`src/rtl/fixed_divider_pkg.sv`:
```
// Shared types and constants for the divider scheduler slice.
// Widths follow the Q16.16 / 16-bit divisor operand format.
package fixed_divider_pkg;

  localparam int A_W = 32;
  localparam int B_W = 16;
  localparam int Q_W = 32;

  localparam logic [Q_W-1:0] DZ_QUOT_DEF = 32'hFFFF_FFFF;

  typedef enum logic [1:0] {
    IDLE,
    LAUNCH,
    WAIT,
    RESP
  } state_t;

  typedef struct packed {
    logic [A_W-1:0] a;
    logic [B_W-1:0] b;
    logic           id;
  } div_op_t;

  function automatic logic is_dz(input logic [B_W-1:0] b);
    return b == '0;
  endfunction

endpackage

```
`src/rtl/fixed_divider_scheduler_arb.sv`:
```
// Two-way round-robin grant; the last winner loses a tie.
// last_grant resets to 1 so requester 0 wins the first tie.
module rr_arbiter2 (
  input  logic       clock,
  input  logic       reset,
  input  logic [1:0] valid,
  input  logic       accept,
  output logic [1:0] grant,
  output logic       grant_id
);

  logic last_grant;

  always_comb begin
    grant_id = 1'b0;
    unique case (valid)
      2'b01:   grant_id = 1'b0;
      2'b10:   grant_id = 1'b1;
      2'b11:   grant_id = ~last_grant;
      default: grant_id = 1'b0;
    endcase
  end

  always_comb begin
    grant = 2'b00;
    if (valid != 2'b00) begin
      grant = grant_id ? 2'b10 : 2'b01;
    end
  end

  always_ff @(posedge clock) begin
    if (reset) begin
      last_grant <= 1'b1;
    end else if (accept) begin
      last_grant <= grant_id;
    end
  end

endmodule

```
`src/rtl/fixed_divider_scheduler.sv`:
```
// Shares one fixed-latency divider between two requesters.
// Divide-by-zero is answered directly and never launches the divider.
module fixed_divider_scheduler
  import fixed_divider_pkg::*;
#(
  parameter int             DIV_LATENCY = 33,
  parameter logic [Q_W-1:0] DZ_QUOT     = DZ_QUOT_DEF
) (
  input  logic           clock,
  input  logic           reset,
  input  logic           req0_valid,
  output logic           req0_ready,
  input  logic [A_W-1:0] req0_a,
  input  logic [B_W-1:0] req0_b,
  input  logic           req1_valid,
  output logic           req1_ready,
  input  logic [A_W-1:0] req1_a,
  input  logic [B_W-1:0] req1_b,
  output logic           rsp_valid,
  input  logic           rsp_ready,
  output logic           rsp_id,
  output logic [Q_W-1:0] rsp_quot,
  output logic           rsp_dz,
  output logic [A_W-1:0] div_a,
  output logic [B_W-1:0] div_b,
  output logic           div_init,
  input  logic [Q_W-1:0] div_prod,
  output logic           busy
);

  localparam int CW = (DIV_LATENCY > 1) ? $clog2(DIV_LATENCY) : 1;

  state_t        state;
  logic [CW-1:0] cnt;
  div_op_t       op;
  div_op_t       sel;
  logic [1:0]    grant;
  logic          grant_id;
  logic          accept;
  logic          idle;

  assign idle = (state == IDLE);

  rr_arbiter2 u_arb (
    .clock    (clock),
    .reset    (reset),
    .valid    ({req1_valid, req0_valid}),
    .accept   (accept),
    .grant    (grant),
    .grant_id (grant_id)
  );

  assign req0_ready = idle && grant[0];
  assign req1_ready = idle && grant[1];
  assign accept     = (req0_valid && req0_ready)
                   || (req1_valid && req1_ready);

  always_comb begin
    sel.id = grant_id;
    sel.a  = grant_id ? req1_a : req0_a;
    sel.b  = grant_id ? req1_b : req0_b;
  end

  assign div_a = op.a;
  assign div_b = op.b;

  always_ff @(posedge clock) begin
    if (reset) begin
      state     <= IDLE;
      cnt       <= '0;
      op        <= '0;
      rsp_valid <= 1'b0;
      rsp_id    <= 1'b0;
      rsp_quot  <= '0;
      rsp_dz    <= 1'b0;
      div_init  <= 1'b0;
      busy      <= 1'b0;
    end else begin
      unique case (state)
        IDLE: begin
          if (accept) begin
            op     <= sel;
            rsp_id <= sel.id;
            busy   <= 1'b1;
            if (is_dz(sel.b)) begin
              state     <= RESP;
              rsp_quot  <= DZ_QUOT;
              rsp_dz    <= 1'b1;
              rsp_valid <= 1'b1;
            end else begin
              state    <= LAUNCH;
              rsp_dz   <= 1'b0;
              div_init <= 1'b1;
            end
          end
        end
        LAUNCH: begin
          state    <= WAIT;
          div_init <= 1'b0;
          cnt      <= CW'(DIV_LATENCY - 1);
        end
        WAIT: begin
          // div_prod is valid in the cycle the count hits zero
          if (cnt == '0) begin
            rsp_quot  <= div_prod;
            rsp_valid <= 1'b1;
            state     <= RESP;
          end else begin
            cnt <= cnt - 1'b1;
          end
        end
        RESP: begin
          if (rsp_ready) begin
            rsp_valid <= 1'b0;
            busy      <= 1'b0;
            state     <= IDLE;
          end
        end
        default: state <= IDLE;
      endcase
    end
  end

endmodule

```
`config.mk`:
```
export PLATFORM = ihp-sg13g2
export DESIGN_NAME = fixed_divider_scheduler
export DESIGN_NICKNAME = d
export VERILOG_FILES = /design/src/rtl/fixed_divider_pkg.sv /design/src/rtl/fixed_divider_scheduler_arb.sv /design/src/rtl/fixed_divider_scheduler.sv
export SDC_FILE = /design/constraint.sdc
export NUM_CORES = 1
export LEC_CHECK = 0
export ABC_AREA = 1
export BUFFER_PORTS_ARGS = -buffer_cell sg13g2_buf_2
export CAP_MARGIN = 20
export CORE_ASPECT_RATIO = 1.5
export CORE_MARGIN = 25
export CORE_UTILIZATION = 27
export DETAILED_ROUTE_END_ITERATION = 10
export SETUP_SLACK_MARGIN = 0.5
export SYNTH_ARGS = -nofsm -noshare
export SYNTH_HDL_FRONTEND = slang
export SYNTH_SLANG_ARGS = --single-unit
```
`constraint.sdc`:
```
create_clock -name clock -period 2.65 [get_ports clock]
set_input_delay 0.265 -clock clock [delete_from_list [all_inputs] [get_ports clock]]
set_output_delay 0.265 -clock clock [all_outputs]
set_load 0.02 [all_outputs]
```
==> reports/metrics.cfg, run 1 <==
[status]
status = complete, but fails checks
violations = fanout limit

[floorplan]
row_count = 59
fp.dieArea_um2 = 56100
core_um2 = 33700
ios = 220
initial_core_util_pct = 27.7
die_h_um = 278
fp.dieW_um = 202
taps = 0

[detailed_routing]
drtPass1Iterations = 4
wirelength_um = 24400
antenna_left = 0
viasPerCell = 5.00
dr.first_iter.drc_count = 172
vias = 4844
remaining_drc_errors = 0
wl_per_cell_um = 25.2

[sta]
slew_viol_final = 0
drv_fanout = 1
rsz0062_at_grt = false
maxSlewHeadroom_pct = 91.6
tightestPinTransition_ns = 0.209
final_hold_viol_count = 0
setup_viol_count_final = 0
finalCriticalPeriod_ns = 1.85
finalSetupTns_ns = 0
clock.fmax_mhz = 539
period_share_pct = 70.0
skew_ns = 0.00690

[global_routing]
grt_pass1_vias = 5205
antenna_found_initial = 0
grt_use_total_pct = 5.86
grt_max_degree = 17
grt-ovfl-total = 0
grt_pass1_wl_um = 36700

[setup_path]
cp-end-kind = register
cp-start-kind = register
cp_max_fo = 8
crit_required_ns = 2.82
arrival_ns = 2.02
crit_type = register to register

[power_and_ir_drop]
ir_drop_mv = 17.1
power.leakage_nw = 1380
p_switching_mw = 1.92
power_mw = 6.56
p_per_area_nw_per_um2 = 513
internal-power_mw = 4.63
switching_share_pct = 29.3
pwr-share-comb_pct = 36.6
clkPwrFrac_pct = 20.4
seqPwrFrac_pct = 43.0

[yosys]
ys_types = 22
ys_seq_area_share_pct = 49.3
avgSynthCellArea_um2 = 15.1
syn_area_um2 = 9340
syn_inst = 617
ys_ff_latch = 94
yosysWarnings = 1

[min_path]
min_path_type = primary input to register

[clocking]
clk-insertion-delay-late_ns = 0.30
clk_path_buf_depth = 2
htreeDepth = 4
cts_tree = built
cts.sinks = 94
cts_buffers = 17
cts-root-buf = buf_8
clk_pin_slew_ns = 0.03

[cells_and_area]
stdcell_count = 968
layout_commonest_cell = buf_2
drive_gt1_share_pct = 32.3
multi_input_area_um2 = 4090
final_cell_mix = buf_2 (223), a21oi_1 (94), dfrbpq_1 (94), tiehi (94), nand2_1 (80)
fillerInstances = 2191
regArea_um2 = 4600
fin_nets = 1101
antenna_cells = 0
syn_to_final_growth_pct = 37.0

[place]
dp_hpwl_um = 20600
dp_cells = 946
place.gp.congestion = 0.579
io_buffer_count = 219

[run]
drv_cap = 0

==> cells by family (layout without fill, tap and decap cells) <==
kind of cell / Yosys count / count (layout) / share of synthesized area (%)
buf+inv: 78 / 336 / 6.82
other cells: 1 / 94 / 0.0777
simple gates: 296 / 296 / 29.4
flops: 94 / 94 / 49.3
compound gates: 148 / 148 / 14.4
==> layout make-up <==
| cell class | count | area share (%) |
|---|---|---|
| sequential | 94 | 36.0 |
| multi-input combinational | 444 | 32.0 |
| timing repair buffer | 286 | 19.4 |
| clock buffer | 17 | 5.86 |
| tie | 94 | 5.33 |
| inverter | 31 | 1.35 |
| clock inverter | 2 | 0.0851 |
==> synth_stat cells <==
master / n / share of area [%]
a21oi_1: 94 / 9.1
a22oi_1: 1 / 0.12
buf_1: 31 / 2.4
buf_2: 7 / 0.68
buf_4: 4 / 0.62
buf_8: 5 / 1.3
dfrbpq_1: 94 / 49
inv_1: 29 / 1.7
inv_2: 2 / 0.16
nand2_1: 81 / 6.3
nand2_2: 5 / 0.58
nand2b_1: 4 / 0.39
nand2b_2: 30 / 4.7
nand3_1: 55 / 5.3
nor2_1: 47 / 3.7
nor2_2: 5 / 0.58
nor2b_1: 37 / 3.6
nor2b_2: 30 / 4.1
nor3_1: 1 / 0.097
o21ai_1: 53 / 5.1
or2_1: 1 / 0.097
tiehi: 1 / 0.078
==> state kept, by name, indices dropped and copies added, names as in the netlist <==
signal and flops:
div_a 32, rsp_quot 32, div_b 16, cnt 6, state 2, busy 1
div_init 1, rsp_dz 1, rsp_id 1, rsp_valid 1, u_arb.last_grant 1
==> per-stage QoR <==
step | hold slack [ns] | utilization [%] | setup slack, ns | cell area [µm²]
2_1_floorplan | 0.283 | - | 1.13 | 10000
3_3_place_gp | 0.277 | 35.6 | 0.577 | 12000
3_5_place_dp | 0.280 | 35.6 | 0.546 | 12000
4_1_cts | 0.114 | 37.8 | 0.653 | 12800
5_1_grt | 0.110 | 37.9 | 0.571 | 12800
6_report | 0.141 | 37.9 | 0.795 | 12800
==> metal layers <==
layer	wire length (µm)	vias up	share of wire, %	track usage, %
Metal5	0	-	0	0
Metal1	-	2690	-	-
Metal3	11600	57	48	10.0
Metal2	12600	2097	52	13.8
Metal4	210	0	0.86	0
==> final timing paths <==
check,start,endpoint,slack [ns],cells after the start
setup / recovery,state[0],div_b[15],0.80,11
hold / removal,reset,cnt[4],0.14,2
setup reg to reg,state[0],div_b[15],0.80,11
hold reg to reg,div_b[1],div_b[1],0.29,2
==> power by group through the flow <==
| stage | combinational [mW] | sequential, mW | clock (mW) |
|---|---|---|---|
| 6_report | 2.40 | 2.82 | 1.34 |
| 5_1_grt | 2.65 | 2.86 | 1.44 |
| 4_1_cts | 2.42 | 2.83 | 1.38 |
| 3_5_place_dp | 2.41 | 2.84 | 0 |
| 3_3_place_gp | 2.39 | 2.83 | 0 |
| 2_1_floorplan | 1.46 | 3.06 | 0 |
==> worst max-delay path, stage by stage (launching register included) <==
cell and delay, ns:
dfrbpq_1 0.23, nor2_2 0.10, nand3_1 0.10, inv_2 0.05, nor2_1 0.11, buf_1 0.19
buf_1 0.20, buf_1 0.19, buf_1 0.19, buf_1 0.20, o21ai_1 0.09, a21oi_1 0.08
==> what timing repair did <==
| item | in CTS | in global routing |
|---|---|---|
| resized for setup | 0 | 4 |
| setup buffers | 0 | 3 |
| hold buffers | 0 | 0 |
| endpoints found under the setup margin | 0 | 27 |
Note: power is estimated with default switching activity, not from simulation.
==> inputs of run 2 (changes only) <==
- ABC_AREA: 1 -> 0
- clock period: 2.65 -> 1.88 ns (I/O delays scaled with it)
==> run 2 against run 1 <==
Against the previous run:
- the run still ends with fanout limit unresolved
- sequential share of layout area is 1.2 points higher
- critical path depth is 3 lower
- wire length is 2.8% lower
- worst hold slack worse by 0.074 ns
- synthesized area is 3.0% lower
- largest cell class unchanged
- largest power group unchanged
==> reports/metrics.cfg, run 2 <==
[yosys]
synth_area_leaders = dfrbpq_1 (51%), mux2_1 (9.8%), nor2_1 (8.5%)
ys_ff_latch = 94  ; unchanged
syn_inst = 512  ; -17%
yosys-top-cells-count = nor2_1 (106), dfrbpq_1 (94), mux2_1 (49), nor3_1 (49), nand2_1 (43)
ys_types = 33  ; +50%
yosysWarnings = 1  ; unchanged
synthFlopType = dfrbpq_1
avgSynthCellArea_um2 = 17.7  ; +17%
synth.most_common_cell = nor2_1
ys_seq_area_share_pct = 50.8  ; +1.5 points
synth_top_area_share_pct = 50.8  ; +1.5 points
syn_area_um2 = 9060  ; -3.0%
synth.largest_area_cell = dfrbpq_1

[place]
dp_hpwl_um = 19900  ; -3.3%
io_buffer_count = 219  ; unchanged
place_ws_ns = 0.247  ; -0.299 ns
dp_cells = 838  ; -11%
placed_cell_area_um2 = 11600  ; -3.7%
place.gp.congestion = 0.580  ; +0.33%

[power_and_ir_drop]
p_per_area_nw_per_um2 = 557  ; +8.7%
power_mw = 6.90  ; +5.3%
ir_drop_mv = 4.15  ; -76%
power.leakage_nw = 1340  ; -3.1%

[clocking]
cts_buffers = 17  ; unchanged
cts.sinks = 94  ; unchanged
htreeDepth = 4  ; unchanged
cts_tree = built
clk-insertion-delay-late_ns = 0.29  ; about the same
clk_pin_slew_ns = 0.03  ; about the same
holdBufCountCts = 0  ; unchanged
clk_path_buf_depth = 2  ; unchanged
cts-root-buf = buf_8

[cells_and_area]
layout_commonest_cell = buf_2
regArea_um2 = 4600  ; unchanged
drive_gt1_share_pct = 37.0  ; +4.7 points
fillerInstances = 2083  ; -4.9%
stdcell_count = 861  ; -11%
multi_input_area_um2 = 3830  ; -6.3%
syn_to_final_growth_pct = 36.8
final_cell_mix = buf_2 (233), nor2_1 (106), dfrbpq_1 (94), tiehi (94)
fin_nets = 994  ; -9.7%
fin_area_um2 = 12400  ; -3.1%
antenna_cells = 0  ; unchanged

[detailed_routing]
drt-metal2-wl_um = 12400  ; -1.3%
viasPerCell = 5.09  ; +1.7%
dr.first_iter.drc_count = 165  ; -4.1%
remaining_drc_errors = 0  ; unchanged
drtPass1Iterations = 4  ; unchanged
wl_metal4_um = 325  ; +55%
antenna_left = 0  ; unchanged
vias = 4383  ; -9.5%
wirelength_um = 23700  ; -2.8%
wl_metal3_um = 11000  ; -5.4%
wl_per_cell_um = 27.6  ; +9.3%

[sta]
setup_slack_ns = 0.618  ; -0.177 ns
finalSetupTns_ns = 0  ; unchanged
tightestPinTransition_ns = 0.262  ; +0.0525 ns
final_hold_viol_count = 0  ; unchanged
slew_viol_final = 0  ; unchanged
clock.fmax_mhz = 793  ; +47%
skew_ns = 0.00345  ; -0.00345 ns
setup_viol_count_final = 0  ; unchanged
period_share_pct = 67.1  ; -2.9 points
finalCriticalPeriod_ns = 1.26  ; -0.593 ns
maxSlewHeadroom_pct = 89.6  ; -2.1 points
drv_fanout = 1  ; unchanged
rsz0062_at_grt = false

[min_path]
hold_path.startpoint = div_prod[15]
min_path_cells = 3  ; +1
min_path_type = primary input to register
holdPathEnd = rsp_quot[15]

[setup_path]
cp_max_fo = 7  ; -1
cpPeakStageDelay_ns = 0.23  ; about the same
r2r-end = rsp_quot[16]
crit_required_ns = 2.05  ; -0.77 ns
reg2regPathDepth = 8  ; -3
rr_startpoint = cnt[3]
crit_type = register to register
critPathSlowestCell = dfrbpq_1
path_cells = nor4_2 > nand3_1 > a21oi_1 > o21ai_1 > buf_2 > buf_2 > buf_1 > a21oi_1
arrival_ns = 1.43  ; -0.59 ns
cp-start-kind = register
rrSetupSlack_ns = 0.62  ; -0.18 ns
cp-end-kind = register

[floorplan]
core_um2 = 32600  ; -3.3%
initial_core_util_pct = 27.8  ; +0.081 points
ios = 220  ; unchanged
taps = 0  ; unchanged
row_count = 58  ; -1.7%
fp.dieW_um = 200  ; -1.1%
fp.dieArea_um2 = 54700  ; -2.3%
die_h_um = 274  ; -1.2%

[status]
status = complete, but fails checks
violations = fanout limit

[global_routing]
grt_pass1_vias = 4764  ; -8.5%
grt_use_total_pct = 5.74  ; -0.12 points
antenna_found_initial = 0  ; unchanged
grt_max_degree = 17  ; unchanged
grt_pass1_wl_um = 34600  ; -5.5%
grt-ovfl-total = 0  ; unchanged

[run]
drv_cap = 0  ; unchanged

## run 2: kinds of logic after synthesis
kind of cell,Yosys count,synth area share (%)
xor+xnor,1,0.160
simple gates,259,24.3
flops,94,50.8
buf+inv,48,6.83
mux,49,9.81
compound gates,60,7.97
other cells,1,0.0801
## run 2: timing repair
action / 4_1_cts / 5_1_grt
pin swaps: 1 / 1
setup endpoints to repair: 50 / 64
setup buffers: 2 / 2
gates resized for setup: 4 / 13
## run 2: worst max path at each step
stage	to	slack (ns)	cells after the start	startpoint
finish	rsp_quot[16]	0.62	8	cnt[3]
global route	rsp_quot[16]	0.51	8	cnt[3]
CTS	rsp_quot[12]	0.51	6	cnt[3]
detailed placement	div_a[12]	0.25	9	req1_valid
global placement	div_a[21]	0.28	9	req1_valid
floorplan	rsp_quot[0]	0.78	8	cnt[2]
## run 2: critical path, delay by kind of cell, from the launching register on
| kind | cells | cell delay [ns] |
|---|---|---|
| AOI/OAI and AO/OA | 3 | 0.24 |
| buffers and inverters | 3 | 0.29 |
| DFF | 1 | 0.23 |
| and+or+nand+nor | 2 | 0.37 |
## run 2: cell type report
cell class              count  share of cell area, %
multi-input cells         369                   30.9
tie cells                  94                   5.51
inverters                   7                  0.308
flip-flops and latches     94                   37.2
repair buffers            278                   19.9
clock buffers              17                   6.05
clock inverters             2                 0.0879
## run 2: report_power, final
part | internal [mW] | switching, mW
Clock | 1.28 | 0.611
Combinational | 0.677 | 0.946
Sequential | 3.25 | 0.142
## run 2: through the flow
step | hold WS (ns) | utilization [%]
after detailed placement | 0.286 | 35.4
after global routing | 0.0349 | 38.0
after CTS | 0.0396 | 37.8
after global placement | 0.281 | 35.4
final | 0.0664 | 38.0
after floorplan | 0.290 | -
## run 2: metal layers
| metal | track usage [%] | vias to the layer above | part of all wire [%] |
|---|---|---|---|
| Metal1 | - | 2392 | - |
| Metal2 | 13.9 | 1952 | 52 |
| Metal3 | 9.43 | 39 | 46 |
| Metal4 | 0 | 0 | 1.4 |
| Metal5 | 0 | - | 0 |
==> inputs of run 3 (changes only) <==
- clock period: 1.88 -> 1.2 ns (I/O delays scaled with it)
==> run 3 against run 2 <==
Against the previous run:
- the run still ends with fanout limit unresolved
- power is 98% higher
- global-route usage is 0.41 points higher
- final cell count is 18% higher
- sequential share of layout area is 9.2 points lower
- worst hold slack worse by 0.032 ns
- flip-flop and latch count stayed put
- largest cell class is now non-clock buffers
==> reports/metrics.cfg, run 3 (same netlist as run 2, synthesis figures left out) <==
[floorplan]
die_h_um = 274  ; unchanged
taps = 0  ; unchanged
row_count = 58  ; unchanged
fp.dieW_um = 200  ; unchanged
fp.dieArea_um2 = 54700  ; unchanged
ios = 220  ; unchanged
core_um2 = 32600  ; unchanged
initial_core_util_pct = 27.8  ; unchanged

[detailed_routing]
wirelength_um = 29000  ; +22%
remaining_drc_errors = 0  ; unchanged
wl_per_cell_um = 28.4  ; +3.2%
drtPass1Iterations = 4  ; unchanged
antenna_left = 0  ; unchanged
vias = 5144  ; +17%
dr.first_iter.drc_count = 292  ; +77%
viasPerCell = 5.05  ; -0.83%

[clocking]
clk-insertion-delay-late_ns = 0.30  ; about the same
cts_buffers = 17  ; unchanged
clk_path_buf_depth = 2  ; unchanged
clk_pin_slew_ns = 0.03  ; about the same
cts.sinks = 94  ; unchanged
cts_tree = built
cts-root-buf = buf_8
htreeDepth = 4  ; unchanged

[status]
status = complete, but fails checks
violations = fanout limit

[cells_and_area]
syn_to_final_growth_pct = 87.5
antenna_cells = 0  ; unchanged
final_cell_mix = buf_2 (151), buf_1 (119), buf_8 (111)
drive_gt1_share_pct = 57.0  ; +20 points
layout_commonest_cell = buf_2
fillerInstances = 1782  ; -14%
fin_nets = 1139  ; +15%

[setup_path]
crit_type = register to register
reg2regPathDepth = 12  ; +4
r2r-end = rsp_id
rrSetupSlack_ns = 0.05  ; -0.56 ns
crit_required_ns = 1.37  ; -0.68 ns
crit_path_start = u_arb.last_grant
arrival_ns = 1.32  ; -0.11 ns
rr_startpoint = u_arb.last_grant
cp-start-kind = register
endpoint = rsp_id
cp_max_fo = 2  ; -5
cp-end-kind = register

[place]
place_ws_ns = -0.107  ; -0.354 ns
io_buffer_count = 219  ; unchanged
dp_hpwl_um = 20300  ; +1.7%
place.gp.congestion = 0.576  ; -0.74%

[power_and_ir_drop]
p_per_area_nw_per_um2 = 805  ; +45%
power.leakage_nw = 1170  ; -12%
power_mw = 13.7  ; +98%
ir_drop_mv = 9.29  ; +120%

[sta]
period_share_pct = 95.5  ; +28 points
tightestPinTransition_ns = 0.268  ; +0.00651 ns
maxSlewHeadroom_pct = 89.3  ; -0.26 points
slew_viol_final = 0  ; unchanged
setup_viol_count_final = 0  ; unchanged
drv_fanout = 1  ; unchanged
finalCriticalPeriod_ns = 1.15  ; -0.115 ns
setup_slack_ns = 0.0536  ; -0.565 ns
clock.fmax_mhz = 872  ; +10%
skew_ns = 0.00452  ; +0.00108 ns
final_hold_viol_count = 0  ; unchanged
rsz0062_at_grt = true

[global_routing]
grt_use_total_pct = 6.14  ; +0.41 points
grt_pass1_wl_um = 37300  ; +7.6%
antenna_found_initial = 0  ; unchanged
grt_pass1_vias = 5126  ; +7.6%
grt_max_degree = 17  ; unchanged
grt-ovfl-total = 0  ; unchanged

[run]
drv_cap = 0  ; unchanged

[min_path]
min_path_type = primary input to register

==> run 3: worst min path at each step <==
stage / start / slack, ns / cells past startpoint / to
2_1_floorplan: div_prod[15] / 0.22 / 2 / rsp_quot[15]
3_3_place_gp: rsp_quot[15] / 0.28 / 2 / rsp_quot[15]
3_5_place_dp: rsp_quot[15] / 0.29 / 2 / rsp_quot[15]
4_1_cts: reset / 0.008 / 2 / busy
5_1_grt: reset / 0.03 / 2 / cnt[1]
6_report: reset / 0.03 / 2 / busy
==> run 3: final cells by class <==
| type | count | area [µm²] | share of cell area, % |
|---|---|---|---|
| tie | 94 | 682 | 4.02 |
| multi-input combinational | 369 | 4480 | 26.4 |
| inverter | 7 | 47.2 | 0.278 |
| sequential | 94 | 4760 | 28.0 |
| clock inverter | 2 | 10.9 | 0.0641 |
| clock buffer | 30 | 844 | 4.97 |
| timing repair buffer | 423 | 6160 | 36.3 |
==> run 3: per-layer routing <==
layer	part of all wire [%]	global-route usage (%)	up-vias	wire [µm]
Metal5	0	0	-	0
Metal4	1.2	0	0	345
Metal3	40	9.56	79	11700
Metal2	58	15.6	2345	16900
Metal1	-	-	2720	-
==> run 3: what timing repair did <==
| item | CTS | global route |
|---|---|---|
| setup endpoints to repair | 181 | 181 |
| gates cloned | 0 | 0 |
| setup buffers | 41 | 54 |
| pin swaps | 9 | 40 |
| endpoints found under the hold margin | 32 | 0 |
| hold buffers | 32 | 0 |
| gates resized for setup | 99 | 291 |
==> run 3: worst max-delay path: stages, from the launching register on <==
cell,delay [ns]
dfrbpq_2,0.19
a21oi_2,0.09
buf_2,0.10
buf_8,0.07
buf_16,0.06
nand2_2,0.06
buf_1,0.08
buf_1,0.07
buf_1,0.06
buf_1,0.06
buf_1,0.06
buf_1,0.07
a21oi_2,0.06
==> run 3: report_power, final <==
group | total, mW | internal (mW) | switching, mW
combinational | 4.97 | 2.90 | 2.06
sequential | 5.56 | 5.21 | 0.345
clock | 3.16 | 2.12 | 1.03
==> run 3: per-stage QoR <==
| step | cell area [µm²] | TNS, ns | hold slack [ns] | instances | utilization [%] |
|---|---|---|---|---|---|
| detailed placement | 11900 | -2.78 | 0.286 | 860 | 36.6 |
| finish | 17000 | 0 | 0.0341 | 1019 | 52.1 |
| CTS | 14300 | 0 | 0.00787 | 965 | 43.9 |
| floorplan | 10100 | 0 | 0.222 | 605 | - |
| global placement | 11900 | -1.89 | 0.282 | 860 | 36.6 |
| global route | 17000 | -1.10 | 0.0251 | 1019 | 52.1 |
